File: config.mk
export PLATFORM = ihp-sg13g2
export DESIGN_NAME = mpe_gene_aligner
export DESIGN_NICKNAME = d
export VERILOG_FILES = /design/src/rtl/mpe_gene_aligner.sv
export SDC_FILE = /design/constraint.sdc
export NUM_CORES = 1
export LEC_CHECK = 0
export ABC_CLOCK_PERIOD_IN_PS = 1500
export BUFFER_PORTS_ARGS = -buffer_cell sg13g2_buf_2
export CORE_MARGIN = 22
export CORE_UTILIZATION = 30
export DETAILED_ROUTE_END_ITERATION = 10
export GPL_TIMING_DRIVEN = 1
export PLACE_DENSITY = 0.67
export SETUP_SLACK_MARGIN = 0.02
export SLEW_MARGIN = 20
export SYNTH_ARGS = -nofsm -noshare
export SYNTH_HDL_FRONTEND = slang
export SYNTH_SLANG_ARGS = --single-unit
export TNS_END_PERCENT = 5
File: constraint.sdc
create_clock -name clk -period 1.5 [get_ports clk]
set_input_delay 0.075 -clock clk [delete_from_list [all_inputs] [get_ports clk]]
set_output_delay 0.075 -clock clk [all_outputs]
set_load 0.02 [all_outputs]
File: src/rtl/mpe_gene_aligner.sv
// NEAT gene aligner feeding the mpe PE: setup beat, aligned gene pairs, LFSR pack, child strobe.
// Define MPE_ALIGN_KEYCHK_EN to add per-stream key-order checking and the key_err output.
module mpe_gene_aligner #(
   parameter int unsigned WORD_SZ    = 64,
   parameter int unsigned GENE_SZ    = 64,
   parameter int unsigned ATTR_SZ    = 8,
   parameter int unsigned PE_LATENCY = 3,
   parameter logic [31:0] LFSR_SEED  = 32'h1
) (
   input  logic               clk,
   input  logic               rst,
   input  logic               start,
   input  logic [WORD_SZ-1:0] cfg_word,
   input  logic [ATTR_SZ-1:0] child_id,
   input  logic [GENE_SZ-1:0] p1_gene,
   input  logic               p1_valid,
   input  logic               p1_last,
   output logic               p1_ready,
   input  logic [GENE_SZ-1:0] p2_gene,
   input  logic               p2_valid,
   input  logic               p2_last,
   output logic               p2_ready,
   output logic               pe_setup,
   output logic [WORD_SZ-1:0] pe_data_in1,
   output logic [WORD_SZ-1:0] pe_data_in2,
   output logic [WORD_SZ-1:0] pe_random_num_pack,
   output logic               pe_gene_valid,
   output logic               child_valid,
   output logic               busy,
   output logic               done
`ifdef MPE_ALIGN_KEYCHK_EN
   ,
   output logic               key_err
`endif
);

   localparam logic [31:0] LfsrTaps = 32'h80200003;
   localparam logic [31:0] LfsrInit = (LFSR_SEED == 32'h0) ? 32'h1 : LFSR_SEED;
   localparam int unsigned CntW     = $clog2(PE_LATENCY + 1);

   typedef enum logic [2:0] {StIdle, StSetup, StMerge, StDrain, StDone} state_e;

   state_e              state_q, state_d;
   logic [WORD_SZ-1:0]  cfg_q;
   logic [ATTR_SZ-1:0]  id_q;
   logic                ex1_q, ex2_q, ex1_d, ex2_d;
   logic [31:0]         lfsr_q, lfsr_next;
   logic [CntW-1:0]     cnt_q;
   logic [PE_LATENCY-1:0] vsr_q, vsr_d;
   logic [15:0]         key1, key2;
   logic                h1, h2, pop1, pop2, issue, p2_fitter;
   logic [GENE_SZ-1:0]  pair_a, pair_b;

   assign key1      = p1_gene[55:40];
   assign key2      = p2_gene[55:40];
   assign h1        = p1_valid && !ex1_q;
   assign h2        = p2_valid && !ex2_q;
   // Tie goes to p1, matching the PE bias rule.
   assign p2_fitter = cfg_q[55:48] > cfg_q[63:56];
   assign ex1_d     = ex1_q | (pop1 & p1_last);
   assign ex2_d     = ex2_q | (pop2 & p2_last);
   assign lfsr_next = {1'b0, lfsr_q[31:1]} ^ (lfsr_q[0] ? LfsrTaps : 32'h0);
   assign vsr_d     = PE_LATENCY'({vsr_q, pe_gene_valid});
   assign child_valid = vsr_q[PE_LATENCY-1];
   assign p1_ready  = pop1;
   assign p2_ready  = pop2;

   // Merge decision: at most one action per cycle.
   always_comb begin
      pop1   = 1'b0;
      pop2   = 1'b0;
      issue  = 1'b0;
      pair_a = p1_gene;
      pair_b = p2_gene;
      if (state_q == StMerge) begin
         if (h1 && h2) begin
            if (key1 == key2) begin
               pop1  = 1'b1;
               pop2  = 1'b1;
               issue = 1'b1;
            end else if (key1 < key2) begin
               pop1   = 1'b1;
               issue  = !p2_fitter;
               pair_b = p1_gene;
            end else begin
               pop2   = 1'b1;
               issue  = p2_fitter;
               pair_a = p2_gene;
            end
         end else if (ex2_q && h1) begin
            pop1   = 1'b1;
            issue  = !p2_fitter;
            pair_b = p1_gene;
         end else if (ex1_q && h2) begin
            pop2   = 1'b1;
            issue  = p2_fitter;
            pair_a = p2_gene;
         end
      end
   end

   always_ff @(posedge clk or negedge rst) begin
      if (!rst) begin
         state_q <= StIdle;
      end else begin
         state_q <= state_d;
      end
   end

   always_comb begin
      state_d = state_q;
      unique case (state_q)
         StIdle:  if (start) state_d = StSetup;
         StSetup: state_d = StMerge;
         StMerge: if (ex1_d && ex2_d) state_d = StDrain;
         StDrain: if (cnt_q == CntW'(PE_LATENCY - 1)) state_d = StDone;
         StDone:  state_d = StIdle;
         default: state_d = StIdle;
      endcase
   end

   always_comb begin
      busy               = (state_q != StIdle);
      pe_setup           = 1'b0;
      pe_gene_valid      = 1'b0;
      pe_data_in1        = '0;
      pe_data_in2        = '0;
      pe_random_num_pack = '0;
      done               = 1'b0;
      unique case (state_q)
         StSetup: begin
            pe_setup    = 1'b1;
            pe_data_in1 = cfg_q;
            pe_data_in2 = WORD_SZ'(id_q);
         end
         StMerge: begin
            if (issue) begin
               pe_gene_valid = 1'b1;
               pe_data_in1   = WORD_SZ'(pair_a);
               pe_data_in2   = WORD_SZ'(pair_b);
            end
         end
         StDone:  done = 1'b1;
         default: ;
      endcase
      if (state_q != StIdle) pe_random_num_pack = WORD_SZ'(lfsr_q);
   end

   always_ff @(posedge clk or negedge rst) begin
      if (!rst) begin
         cfg_q  <= '0;
         id_q   <= '0;
         ex1_q  <= 1'b0;
         ex2_q  <= 1'b0;
         lfsr_q <= LfsrInit;
         cnt_q  <= '0;
         vsr_q  <= '0;
      end else begin
         if (state_q == StIdle && start) begin
            cfg_q <= cfg_word;
            id_q  <= child_id;
            ex1_q <= 1'b0;
            ex2_q <= 1'b0;
         end else begin
            ex1_q <= ex1_d;
            ex2_q <= ex2_d;
         end
         if (issue) lfsr_q <= lfsr_next;
         cnt_q <= (state_q == StDrain) ? cnt_q + 1'b1 : '0;
         vsr_q <= vsr_d;
      end
   end

`ifdef MPE_ALIGN_KEYCHK_EN
   logic [15:0] last1_q, last2_q;
   logic        seen1_q, seen2_q, key_err_q;

   // First key of each stream within a genome has nothing to compare against.
   always_ff @(posedge clk or negedge rst) begin
      if (!rst) begin
         last1_q   <= '0;
         last2_q   <= '0;
         seen1_q   <= 1'b0;
         seen2_q   <= 1'b0;
         key_err_q <= 1'b0;
      end else if (state_q == StIdle && start) begin
         seen1_q   <= 1'b0;
         seen2_q   <= 1'b0;
         key_err_q <= 1'b0;
      end else begin
         if (pop1) begin
            if (seen1_q && key1 <= last1_q) key_err_q <= 1'b1;
            last1_q <= key1;
            seen1_q <= 1'b1;
         end
         if (pop2) begin
            if (seen2_q && key2 <= last2_q) key_err_q <= 1'b1;
            last2_q <= key2;
            seen2_q <= 1'b1;
         end
      end
   end

   assign key_err = key_err_q;
`endif

endmodule

=== After elaboration in Yosys (flattened, before gate mapping) ===
Index checks and enable logic that the tools add are counted.

* Register bits after elaboration: 114
* Output and inout bits: 199

* Add/subtract/negate cells: 1
* Order comparisons: 2
* Eq/ne operators: 9
* Muxes and demuxes: 42
* Bitwise logic cells: 5
* Reductions and logical operators: 13

{| class="wikitable"
|+ Operators with widths
! cell !! count
|-
| two-way mux 64 bit || 10
|-
| case mux 64 bit (2 select lines) || 2
|-
| two-way mux 32 bit || 2
|-
| bitwise XOR 31 x 32 -> 32 bit || 1
|-
| two-way mux 1 bit || 23
|-
| equality test 16 bit || 1
|-
| < comparator 16 bit || 1
|-
| case mux 3 bit (4 select lines) || 1
|-
| two-way mux 3 bit || 3
|-
| > comparator 8 bit || 1
|-
| logical AND 1 bit || 7
|-
| equality test 3 x 2 -> 1 bit (second input constant) || 2
|-
| inequality test 2 bit (second input constant) || 2
|-
| equality test 3 x 1 -> 1 bit (second input constant) || 1
|-
| equality test 3 bit (second input constant) || 1
|-
| logical NOT 1 bit || 3
|-
| logical NOT 3 bit || 1
|-
| AND reduction 3 bit || 1
|-
| nonzero test 3 bit || 1
|-
| adder 2 x 1 -> 2 bit (second input constant) || 1
|-
| bitwise AND 1 bit || 2
|-
| equality test 2 bit (second input constant) || 1
|-
| two-way mux 2 bit || 1
|-
| inequality test 2 x 1 -> 1 bit (second input constant) || 1
|-
| OR 1 bit || 2
|}

=== Depth between registers and ports, before layout ===
Gate-level depths: netlist (run 1).

* Depth in word-level cells: 12
* Gate-level depth with buffers: 14
* Gate-level depth less buffers: 10

=== Least setup slack after synthesis (run 1) ===
No wires, ideal clock.

* Path kind: in2out
* Start: input port p1_gene[46]
* End: output port pe_data_in1[27]
* Arrival: 1447 ps
* Required time: 1425 ps
* Setup slack: -22 ps
* Stages: 12
* Path buffers: 3
* Path through: nand2b_1 nand4_1 or4_1 a21o_1 a21oi_2 o21ai_1 o21ai_1 buf_2 buf_8 buf_8 mux2_1 a21o_1

* Cells in the longest elaborated chain, start to end: 7
* Elaborated cells between the ends (all ways): 11

{| class="wikitable"
|+ Ends and longest elaborated chain
! what !! line !! RTL
|-
| start: declaration || 15 || <nowiki>input logic [GENE_SZ-1:0] p1_gene,</nowiki>
|-
| < comparator 16 bit || 81 || <nowiki>end else if (key1 < key2) begin</nowiki>
|-
| two-way mux 1 bit || 81 ||
|-
| two-way mux 1 bit || 77 || <nowiki>if (key1 == key2) begin</nowiki>
|-
| two-way mux 1 bit || 76 || <nowiki>if (h1 && h2) begin</nowiki>
|-
| two-way mux 1 bit || 75 || <nowiki>if (state_q == StMerge) begin</nowiki>
|-
| two-way mux 64 bit * || 137 || <nowiki>if (issue) begin</nowiki>
|-
| case mux 64 bit (2 select lines) * || 130 || <nowiki>unique case (state_q)</nowiki>
|-
| end: declaration || 24 || <nowiki>output logic [WORD_SZ-1:0] pe_data_in1,</nowiki>
|}

Mark *: on every way between the ends. The rest lies on a longest branch, timed or not.

=== Worst setup path after layout (run 1) ===
* Start: register cfg_q[51]
* End: output port pe_data_in2[50]

* Cells in the longest elaborated chain, start to end: 8
* Elaborated cells between the ends (all ways): 10

{| class="wikitable"
|+ Ends and longest elaborated chain
! what !! line !! RTL
|-
| start: declaration || 44 || <nowiki>logic [WORD_SZ-1:0] cfg_q;</nowiki>
|-
| start signal: assignment || 160 || <nowiki>cfg_q <= cfg_word;</nowiki>
|-
| > comparator 8 bit * || 59 || <nowiki>assign p2_fitter = cfg_q[55:48] > cfg_q[63:56];</nowiki>
|-
| logical NOT 1 bit || 83, 92 ||
|-
| two-way mux 1 bit || 81 ||
|-
| two-way mux 1 bit || 77 ||
|-
| two-way mux 1 bit * || 76 ||
|-
| two-way mux 1 bit * || 75 ||
|-
| two-way mux 64 bit * || 137 ||
|-
| case mux 64 bit (2 select lines) * || 130 ||
|-
| end: declaration || 25 || <nowiki>output logic [WORD_SZ-1:0] pe_data_in2,</nowiki>
|}

Marks and branches as above.

==> qor.csv, run 1 <==
stage,metric,value,unit
power,ir_drop,14.66,mV
floorplanning,die_y,262.1,um
critical_path,ff2ff_setup_slack,-0.16,ns
hold_path,min_to,ex1_q,
drt,wl_per_cell,33.12,um
final_layout,nets,1643,
yosys,ys_seq_area_share,39.15,%
drt,vias,7882,
clock_tree,cts_tree,built,
final_layout,synthToLayoutAreaGrowth,61.77,%
clock_tree,cts_buffer_depth,3,
hold_path,min-delay-start,p1_last,
sta,tightest_slew,0.3259,ns
power,cellLeakagePower,1742,nW
critical_path,cp_max_fo,5,
sta,rsz0062_at_grt,yes,
placement,hpwl,37880,um
global_route,grt_max_degree,17,
drt,drt_wl_total,47960,um
sta,max_slew_margin,87.00,%
floorplanning,core_area,46950,um2
power,powerDensity,929.1,nW/um2
outcome,outcome,finished with violations,
sta,tns,-60.86,ns
floorplanning,io_pins,406,
yosys,syn_inst,804,
yosys,synth_area_leaders,"dfrbpq_1 39%, mux2_1 27%, and2_1 8.3%",
floorplanning,taps,0,
critical_path,cp-end-kind,output pin,
yosys,ys_ff_latch,114,
global_route,antenna_found_initial,0,
final_layout,drive_gt1_share,35.84,%
yosys,synth_top_area_share,39.15,%
critical_path,worstPathRequired,1.42,ns
yosys,synthTopCellsByCount,"210 x mux2_1, 131 x and2_1, 114 x dfrbpq_1",
power,p_total,0.02144,W
floorplanning,die_area,68680,um2
clock_tree,cts_root_buffer,buf_8,
floorplanning,rows,57,
drt,drc,0,
critical_path,start_kind,flop,
sta,post-route-period-util,134.7,%
floorplanning,initial_core_util,30.38,%
sta,period_needed,2.021,ns
hold_path,holdPathStages,5,
sta,drv_fanout,1,
drt,via_per_inst,5.443,
floorplanning,chipWidth,262.1,um
placement,gp_congestion,0.6569,
sta,slew_viol_final,0,
drt,drt_pre_antenna_iters,4,
final_layout,antenna_cells,0,
critical_path,rr_startpoint,cfg_q[51],
drt,ant_nets,0,
sta,fin_skew,0.006494,ns
sta,finalSetupViolCount,161,
clock_tree,cts_sinks,114,
critical_path,r2r_cells,12,
global_route,track_usage,8.722,%
yosys,avgSynthCellArea,17.74,um2
final_layout,nFillCells,2641,
yosys,ys_warn_count,1,
outcome,violations,"fanout limit, setup timing",
drt,drt_first_iter_violations,271,
critical_path,arrival,1.95,ns
critical_path,r2r-end,lfsr_q[28],
global_route,grt_overflow,0,
yosys,synthDistinctLibCells,35,
clock_tree,clkLatencyLatePin,0.36,ns
yosys,yosysMostFrequentCell,mux2_1,
placement,portBuffers,373,
clock_tree,htree_levels,5,
clock_tree,path_clk_slew,0.02,ns
yosys,netlist_area,14260,um2
job,cap_violations,0,
yosys,synthFlopType,dfrbpq_1,
global_route,grt_pass1_vias,8632,
yosys,yosys.area.top_type,dfrbpq_1,
sta,hold_viol_final,0,
hold_path,hold_class,input pin to flop,
clock_tree,cts_made_buffers,49,
sta,setup_ws,-0.5212,ns
sta,max_freq,0.4947,GHz
critical_path,path_class,flop to output pin,
global_route,grt_pass1_wl,66900,um
-- cell type report --
type | count | area (um2) | share of cell area, %
Tie cell | 32 | 232.2 | 1.006
Inverter | 20 | 114.3 | 0.4954
Clock buffer | 49 | 1504 | 6.518
Multi-Input combinational cell | 581 | 7599 | 32.93
Sequential cell | 114 | 5588 | 24.22
Timing Repair Buffer | 638 | 7962 | 34.50
Clock inverter | 14 | 76.20 | 0.3302
-- how the worst max path moves through the flow --
stage / startpoint / to / cells after the start
floorplan: p2_gene[48] / lfsr_q[30] / 13
global placement: p2_gene[53] / pe_data_in2[14] / 13
detailed placement: p2_gene[48] / pe_data_in1[30] / 14
CTS: cfg_q[51] / pe_data_in1[50] / 13
global route: cfg_q[51] / pe_data_in2[50] / 13
finish: cfg_q[51] / pe_data_in2[50] / 13
-- worst max-delay path, cell delays in order, from the launching register on --
cell	delay, ns
dfrbpq_2	0.18
nand2b_2	0.12
a221oi_1	0.17
nor2b_2	0.15
a221oi_1	0.05
nor2_2	0.08
or2_1	0.09
nand3_1	0.15
inv_4	0.06
buf_8	0.09
buf_8	0.08
buf_2	0.09
and2_1	0.14
buf_8	0.11
-- cells by family (layout without fill, tap and decap cells) --
family	after synthesis	count (layout)	synth area share, %
AND/OR/NAND/NOR	249	249	15.87
multiplexers	210	210	26.71
flip-flops	114	114	39.15
AO/OA/AOI/OAI	111	111	9.361
buffers and inverters	108	721	7.733
XOR/XNOR	11	11	1.119
other	1	32	0.05088
-- flip-flops by register name (all words and copies together), names as in the netlist --
register and flops:
cfg_q 64, cnt_q 2, ex1_q 1, ex2_q 1, id_q 8, lfsr_q 32, state_q 3, vsr_q 3
-- power by group --
group,switching (W),internal (W)
sequential,0.000517,0.00596
clock,0.00130,0.00318
combinational,0.00442,0.00606
-- metrics by stage --
stage                     std cells  utilization, %  hold WS (ns)  area [um2]  setup WS [ns]
final                          1448           49.15       0.06394       23080        -0.5212
after global routing           1448           49.15       0.06613       23080        -0.6684
after CTS                      1448           47.66       0.04304       22380        -0.5089
after detailed placement       1304           40.17        0.1885       18860        -0.3923
after global placement         1304           40.17        0.1855       18860        -0.3503
after floorplan                 835               -        0.1477       14490        0.02229
-- layer usage --
layer	up-vias	wire length, um	track usage, %
Metal1	4059	-	-
Metal5	-	6	0
Metal4	2	660	0.01901
Metal3	110	22150	15.00
Metal2	3711	25150	20.37
-- cell usage in the layout (no fill, tap or decap), types with 3 or more instances in the layout --
master | netlist | routed
buf_2 | 10 | 324
mux2_1 | 210 | 210
buf_8 | 12 | 147
and2_1 | 131 | 128
dfrbpq_1 | 114 | 112
buf_1 | 60 | 110
a21o_1 | 77 | 77
dlygate4sd3_1 | 0 | 75
nor2b_1 | 42 | 40
inv_1 | 19 | 33
tielo | 1 | 32
nand2b_1 | 22 | 21
buf_16 | 3 | 19
nand2_1 | 19 | 18
o21ai_1 | 14 | 14
buf_4 | 3 | 12
a21oi_1 | 9 | 9
nor2_1 | 11 | 9
xnor2_1 | 7 | 7
a221oi_1 | 7 | 7
nor3_1 | 5 | 5
nand3_1 | 5 | 5
xor2_1 | 4 | 4
a22oi_1 | 3 | 3
nand4_1 | 3 | 3
nor2b_2 | 1 | 3
and2_2 | 0 | 3
-- timing repair --
| action | CTS | global route |
|---|---|---|
| hold endpoints to repair | 76 | 0 |
| pin swaps | 8 | 7 |
| setup buffers | 6 | 0 |
| resized for setup | 67 | 56 |
| hold buffers | 75 | 0 |
| endpoints found under the setup margin | 178 | 179 |
Power figures use the tool's default switching activity.
==> run 2: changes to the inputs <==
- RECOVER_POWER: default -> 25
==> run 2 against run 1 <==
Effect of this change: the flow still finishes with violations (fanout limit, setup timing); final cell count stayed put; maximum frequency grew 0.15%; routed wire length barely moved; largest cell class unchanged.
==> qor.csv, run 2 (synthesis results as in run 1) <==
stage,metric,value,unit,change
clock_tree,cts_root_buffer,buf_8,,
critical_path,ff2ff_setup_slack,-0.16,ns,about the same
power,ir_drop,14.71,mV,+0.32%
critical_path,rr_startpoint,cfg_q[51],,
sta,finalSetupViolCount,161,,unchanged
clock_tree,cts_sinks,114,,unchanged
critical_path,cp_max_fo,5,,unchanged
sta,setup_ws,-0.5181,ns,+0.003122 ns
power,powerDensity,929.6,nW/um2,about the same
critical_path,cp-end-kind,output pin,,
final_layout,synthToLayoutAreaGrowth,61.65,%,about the same
drt,wl_per_cell,33.12,um,about the same
sta,hold_viol_final,0,,unchanged
drt,drc,0,,unchanged
drt,route.metal4.wl,674,um,+2.1%
final_layout,reg_top3,"cfg_q: 64 flops, lfsr_q: 32 flops, id_q: 8 flops",,
floorplanning,core_area,46950,um2,unchanged
floorplanning,initial_core_util,30.38,%,unchanged
floorplanning,die_area,68680,um2,unchanged
critical_path,start_kind,flop,,
final_layout,final_cell_mix,"319 x buf_2, 210 x mux2_1, 147 x buf_8",,
global_route,grt_pass1_vias,8632,,unchanged
sta,period_needed,2.018,ns,-0.003122 ns
placement,hpwl,37880,um,unchanged
final_layout,nFillCells,2646,,+0.19%
final_layout,antenna_cells,0,,unchanged
final_layout,regMostFlops,cfg_q,,
drt,wl_metal2,25160,um,about the same
floorplanning,taps,0,,unchanged
critical_path,r2r_cells,12,,unchanged
global_route,grt_pass1_wl,66900,um,unchanged
critical_path,r2r-end,lfsr_q[24],,
final_layout,final_common_cell,buf_2,,
placement,gp_congestion,0.6569,,unchanged
clock_tree,cts_tree,built,,
sta,tightest_slew,0.3267,ns,+0.0008292 ns
sta,post-route-period-util,134.5,%,-0.21 points
sta,fin_skew,0.006744,ns,+0.0002500 ns
floorplanning,chipWidth,262.1,um,unchanged
drt,drt_wl_total,47960,um,about the same
critical_path,worstPathRequired,1.42,ns,about the same
global_route,grt_overflow,0,,unchanged
clock_tree,clkLatencyLatePin,0.36,ns,about the same
drt,ant_nets,0,,unchanged
drt,vias,7877,,-0.063%
critical_path,path_class,flop to output pin,,
sta,max_slew_margin,86.97,%,about the same
clock_tree,cts_made_buffers,49,,unchanged
sta,timing.hold.ws,0.06323,ns,-0.0007108 ns
floorplanning,rows,57,,unchanged
clock_tree,path_clk_slew,0.02,ns,about the same
power,cellLeakagePower,1741,nW,about the same
critical_path,arrival,1.94,ns,about the same
global_route,antenna_found_initial,0,,unchanged
drt,drt_pre_antenna_iters,4,,unchanged
final_layout,largest_reg_flops,64,,unchanged
job,cap_violations,0,,unchanged
hold_path,min-delay-start,p1_last,,
placement,placed_cells,1304,,unchanged
floorplanning,die_y,262.1,um,unchanged
outcome,outcome,finished with violations,,
sta,rsz0062_at_grt,yes,,
clock_tree,cts_buffer_depth,3,,unchanged
drt,drt_first_iter_violations,276,,+1.8%
clock_tree,htree_levels,5,,unchanged
drt,wl_metal3,22110,um,-0.16%
sta,drv_fanout,1,,unchanged
final_layout,finalInstanceArea,23060,um2,about the same
hold_path,hold_class,input pin to flop,,
final_layout,layoutNonFillerInstCount,1448,,unchanged
outcome,violations,"fanout limit, setup timing",,
placement,postPlaceCellArea,18860,um2,unchanged
hold_path,min_to,ex1_q,,
placement,dp_slack,-0.3923,ns,unchanged
sta,slew_viol_final,0,,unchanged
drt,via_per_inst,5.440,,about the same
placement,portBuffers,373,,unchanged
global_route,track_usage,8.722,%,unchanged
sta,max_freq,0.4955,GHz,+0.15%
floorplanning,io_pins,406,,unchanged
global_route,grt_max_degree,17,,unchanged
final_layout,drive_gt1_share,35.43,%,-0.41 points
hold_path,holdPathStages,5,,unchanged
final_layout,nets,1643,,unchanged
run 2: cell types whose count changed in the layout (fill, tap and decap cells not counted):
cell,change
buf_1,+6
buf_2,-5
buf_4,-1
run 2: worst max-delay path, stage by stage (launching register included):
cell	delay, ns
dfrbpq_2	0.18
nand2b_2	0.12
a221oi_1	0.17
nor2b_2	0.15
a221oi_1	0.05
nor2_2	0.09
or2_1	0.10
nand3_1	0.15
inv_4	0.06
buf_8	0.09
buf_8	0.08
buf_2	0.09
and2_1	0.14
buf_8	0.10
run 2: timing repair:
action / in CTS / in global routing
setup buffers: 6 / 0
setup endpoints to repair: 178 / 179
hold buffers: 75 / 0
pin swaps: 8 / 7
gates cloned: 0 / 0
resized for setup: 67 / 56
hold endpoints to repair: 76 / 0
run 2: worst max-delay path by stage:
stage                      from  cells after the start         endpoint
detailed placement  p2_gene[48]                     14  pe_data_in1[30]
CTS                   cfg_q[51]                     13  pe_data_in1[50]
global placement    p2_gene[53]                     13  pe_data_in2[14]
floorplan           p2_gene[48]                     13       lfsr_q[30]
global route          cfg_q[51]                     13  pe_data_in2[50]
finish                cfg_q[51]                     13  pe_data_in2[50]
run 2: report_power, final:
group          internal (W)  switching (W)  total (W)
clock network       0.00318        0.00130    0.00448
registers           0.00596       0.000518    0.00648
logic               0.00606        0.00442     0.0105
total                0.0152        0.00623     0.0214
run 2: stage by stage:
stage	TNS, ns	util, %	total power [W]
2_1_floorplan	0	-	0.01171
3_3_place_gp	-45.16	40.17	0.01492
3_5_place_dp	-53.92	40.17	0.01500
4_1_cts	-62.94	47.66	0.02059
5_1_grt	-85.43	49.11	0.02240
6_report	-62.28	49.11	0.02144
run 2: layout make-up:
class	instances	area, um2	share of cell area [%]
Multi-Input combinational cell	581	7599	32.95
Sequential cell	114	5588	24.23
Inverter	20	114.3	0.4957
Timing Repair Buffer	638	7945	34.46
Clock buffer	49	1504	6.523
Tie cell	32	232.2	1.007
Clock inverter	14	76.20	0.3305
run 2: metal layers:
metal / global-route usage, % / part of all wire [%] / vias to the layer above
Metal1: - / - / 4058
Metal2: 20.37 / 52 / 3700
Metal3: 15.00 / 46 / 117
Metal4: 0.01901 / 1.4 / 2
Metal5: 0 / 0.013 / -
==> run 3: changes to the inputs <==
- REMOVE_ABC_BUFFERS: default -> 1
==> run 3 against run 2 <==
Effect of this change: the flow still finishes with violations (fanout limit, setup timing); highest routed layer is now Metal4; combinational power about the same; core utilization rose by 0.073 points; count of clock-buffer cells in the layout unchanged; critical path type unchanged; first-iteration DRC count up 53%; global-route usage hardly changed; critical path depth is 3 higher; clock power is 1% lower; maximum frequency shrank 1.9%; register-to-register slack is essentially flat; worst hold slack better by 0.13 ns; sequential share of layout area about the same.
==> qor.csv, run 3 (synthesis results as in run 1) <==
stage,metric,value,unit,change
global_route,grt_pass1_wl,66240,um,-0.98%
hold_path,min_to,vsr_q[2],,
sta,setup_ws,-0.5566,ns,-0.03849 ns
final_layout,nets,1648,,+0.30%
floorplanning,core_area,46950,um2,unchanged
power,pwr-share-clk,20.7,%,-0.2 points
critical_path,slowest_stage,a221oi_1,,
drt,via_per_inst,5.372,,-1.2%
outcome,violations,"fanout limit, setup timing",,
final_layout,drive_gt1_share,34.82,%,-0.60 points
final_layout,regMostFlops,cfg_q,,
critical_path,arrival,1.98,ns,+0.04 ns
clock_tree,cts_tree,built,,
critical_path,cp_cell_sequence,nor2b_2 -> nand2_1 -> a221oi_1 -> nor2b_2 -> a221oi_1 -> nor2_1 -> buf_1 -> nand2b_1 -> nand3_1 -> inv_4 -> buf_16 -> buf_16 -> buf_16 -> buf_8 -> and2_1 -> buf_8,,
power,swShare,28.49,%,-0.57 points
critical_path,worstPathRequired,1.42,ns,about the same
hold_path,holdPathStages,0,,-5
critical_path,ff2ff_setup_slack,-0.16,ns,about the same
floorplanning,initial_core_util,30.38,%,unchanged
critical_path,r2r_cells,14,,+2
outcome,outcome,finished with violations,,
sta,fin_skew,0.003635,ns,-0.003109 ns
placement,hpwl,37780,um,-0.26%
global_route,track_usage,8.688,%,-0.033 points
final_layout,antenna_cells,0,,unchanged
sta,period_needed,2.057,ns,+0.03849 ns
power,ir_drop,15.66,mV,+6.4%
power,cellLeakagePower,1747,nW,+0.29%
final_layout,synthToLayoutAreaGrowth,61.89,%,
drt,drt_wl_total,46950,um,-2.1%
sta,tightest_slew,0.2798,ns,-0.04684 ns
sta,slew_viol_final,0,,unchanged
floorplanning,die_area,68680,um2,unchanged
job,cap_violations,0,,unchanged
clock_tree,cts_made_buffers,49,,unchanged
floorplanning,chipWidth,262.1,um,unchanged
drt,ant_nets,0,,unchanged
placement,portBuffers,373,,unchanged
drt,drc,0,,unchanged
drt,wl_per_cell,32.31,um,-2.4%
clock_tree,cts_root_buffer,buf_8,,
sta,max_slew_margin,88.84,%,+1.9 points
critical_path,start_kind,flop,,
floorplanning,rows,57,,unchanged
sta,hold_viol_final,0,,unchanged
clock_tree,cts_buffer_depth,3,,unchanged
power,powerDensity,925.9,nW/um2,-0.40%
hold_path,hold_class,flop to flop,,
placement,gp_congestion,0.6349,,-3.3%
power,power.internal,0.01529,W,+0.54%
final_layout,final_common_cell,buf_2,,
clock_tree,htree_levels,5,,unchanged
global_route,grt_pass1_vias,8486,,-1.7%
floorplanning,taps,0,,unchanged
final_layout,final_cell_mix,"315 x buf_2, 210 x mux2_1, 136 x buf_8",,
drt,vias,7806,,-0.90%
floorplanning,io_pins,406,,unchanged
drt,drt_pre_antenna_iters,4,,unchanged
sta,post-route-period-util,137.1,%,+2.6 points
final_layout,largest_reg_flops,64,,unchanged
global_route,antenna_found_initial,0,,unchanged
critical_path,cpPeakStageDelay,0.20,ns,+0.02 ns
critical_path,cpMostUsedCell,buf_16,,
sta,rsz0062_at_grt,yes,,
critical_path,cp-end-kind,output pin,,
global_route,grt_overflow,0,,unchanged
sta,drv_fanout,1,,unchanged
power,power_frac_seq,30.2,%,about the same
critical_path,cp_max_fo,8,,+3
global_route,grt_max_degree,17,,unchanged
hold_path,min-delay-start,vsr_q[1],,
placement,dp_slack,-0.4771,ns,-0.08484 ns
drt,drt_first_iter_violations,421,,+53%
critical_path,rr_startpoint,cfg_q[48],,
power,comb_power_share,49.1,%,+0.2 points
power,power.switching,0.006092,W,-2.2%
final_layout,reg_top3,"cfg_q: 64 flops, lfsr_q: 32 flops, id_q: 8 flops",,
floorplanning,die_y,262.1,um,unchanged
clock_tree,path_clk_slew,0.02,ns,about the same
critical_path,r2r-end,lfsr_q[21],,
sta,max_freq,0.4862,GHz,-1.9%
critical_path,path_class,flop to output pin,,
clock_tree,clkLatencyLatePin,0.36,ns,about the same
clock_tree,cts_sinks,114,,unchanged
power,p_total,0.02138,W,-0.25%
sta,finalSetupViolCount,161,,unchanged
[run 3: cell types whose count changed in the layout (fill, tap and decap cells not counted), moves of 3 or more]
cell	previous run	this run
buf_2	319	315
buf_1	116	127
buf_16	19	23
buf_4	11	15
and2_1	128	125
buf_8	147	136
and2_2	3	6
[run 3: power groups by stage]
stage	Clock, W	Combinational (W)	Sequential, W
2_1_floorplan	0	0.00507	0.00633
3_3_place_gp	0	0.00807	0.00648
3_5_place_dp	0	0.00814	0.00649
4_1_cts	0.00450	0.00937	0.00649
5_1_grt	0.00468	0.0111	0.00660
6_report	0.00443	0.0105	0.00647
[run 3: per-stage QoR]
step                      TNS [ns]  instances  utilization (%)  cell area, um2  hold WS, ns
after floorplan            -440.67        747                -           13500       0.1477
after global placement      -55.17       1309            39.67           18630       0.1842
after detailed placement    -63.64       1309            39.67           18630       0.1900
after CTS                   -79.00       1452            47.44           22270       0.1970
after global routing       -100.56       1453            49.18           23090       0.2033
final                       -69.88       1453            49.18           23090       0.1960
[run 3: final cells by class]
| type | instances | area, um2 |
|---|---|---|
| fillers | 2612 | 23860 |
| repair buffers | 643 | 7985 |
| multi-input cells | 581 | 7595 |
| flip-flops and latches | 114 | 5587 |
| clock buffers | 49 | 1504 |
| tie cells | 32 | 232.2 |
| inverters | 20 | 114.3 |
| clock inverters | 14 | 76.20 |
[run 3: what timing repair did]
item                                    CTS  global route
endpoints found under the hold margin    76             0
setup buffers                             4             1
pin swaps                                 4            11
endpoints found under the setup margin  186           187
resized for setup                        83            69
hold buffers                             76             0
[run 3: worst max-delay path: cells and delay by family (launching register included)]
kind | cells | cell delay (ns)
compound gates | 2 | 0.30
buf+inv | 7 | 0.51
flops | 1 | 0.18
simple gates | 7 | 0.62
[run 3: metal layers]
| layer | GRT usage (%) | up-vias | wire length [um] |
|---|---|---|---|
| Metal1 | - | 4066 | - |
| Metal2 | 21.90 | 3655 | 26400 |
| Metal3 | 13.55 | 85 | 19920 |
| Metal4 | 0.1965 | 0 | 640 |
| Metal5 | 0 | - | 0 |
[run 3: how the worst max path moves through the flow]
stage	start	endpoint	slack, ns	cells past startpoint
2_1_floorplan	state_q[2]	cfg_q[0]	-2.36	3
3_3_place_gp	p2_gene[44]	pe_data_in1[3]	-0.40	15
3_5_place_dp	p2_gene[44]	pe_data_in1[6]	-0.48	15
4_1_cts	cfg_q[48]	pe_data_in2[32]	-0.62	16
5_1_grt	cfg_q[48]	pe_data_in2[32]	-0.75	16
6_report	cfg_q[48]	pe_data_in2[32]	-0.56	16
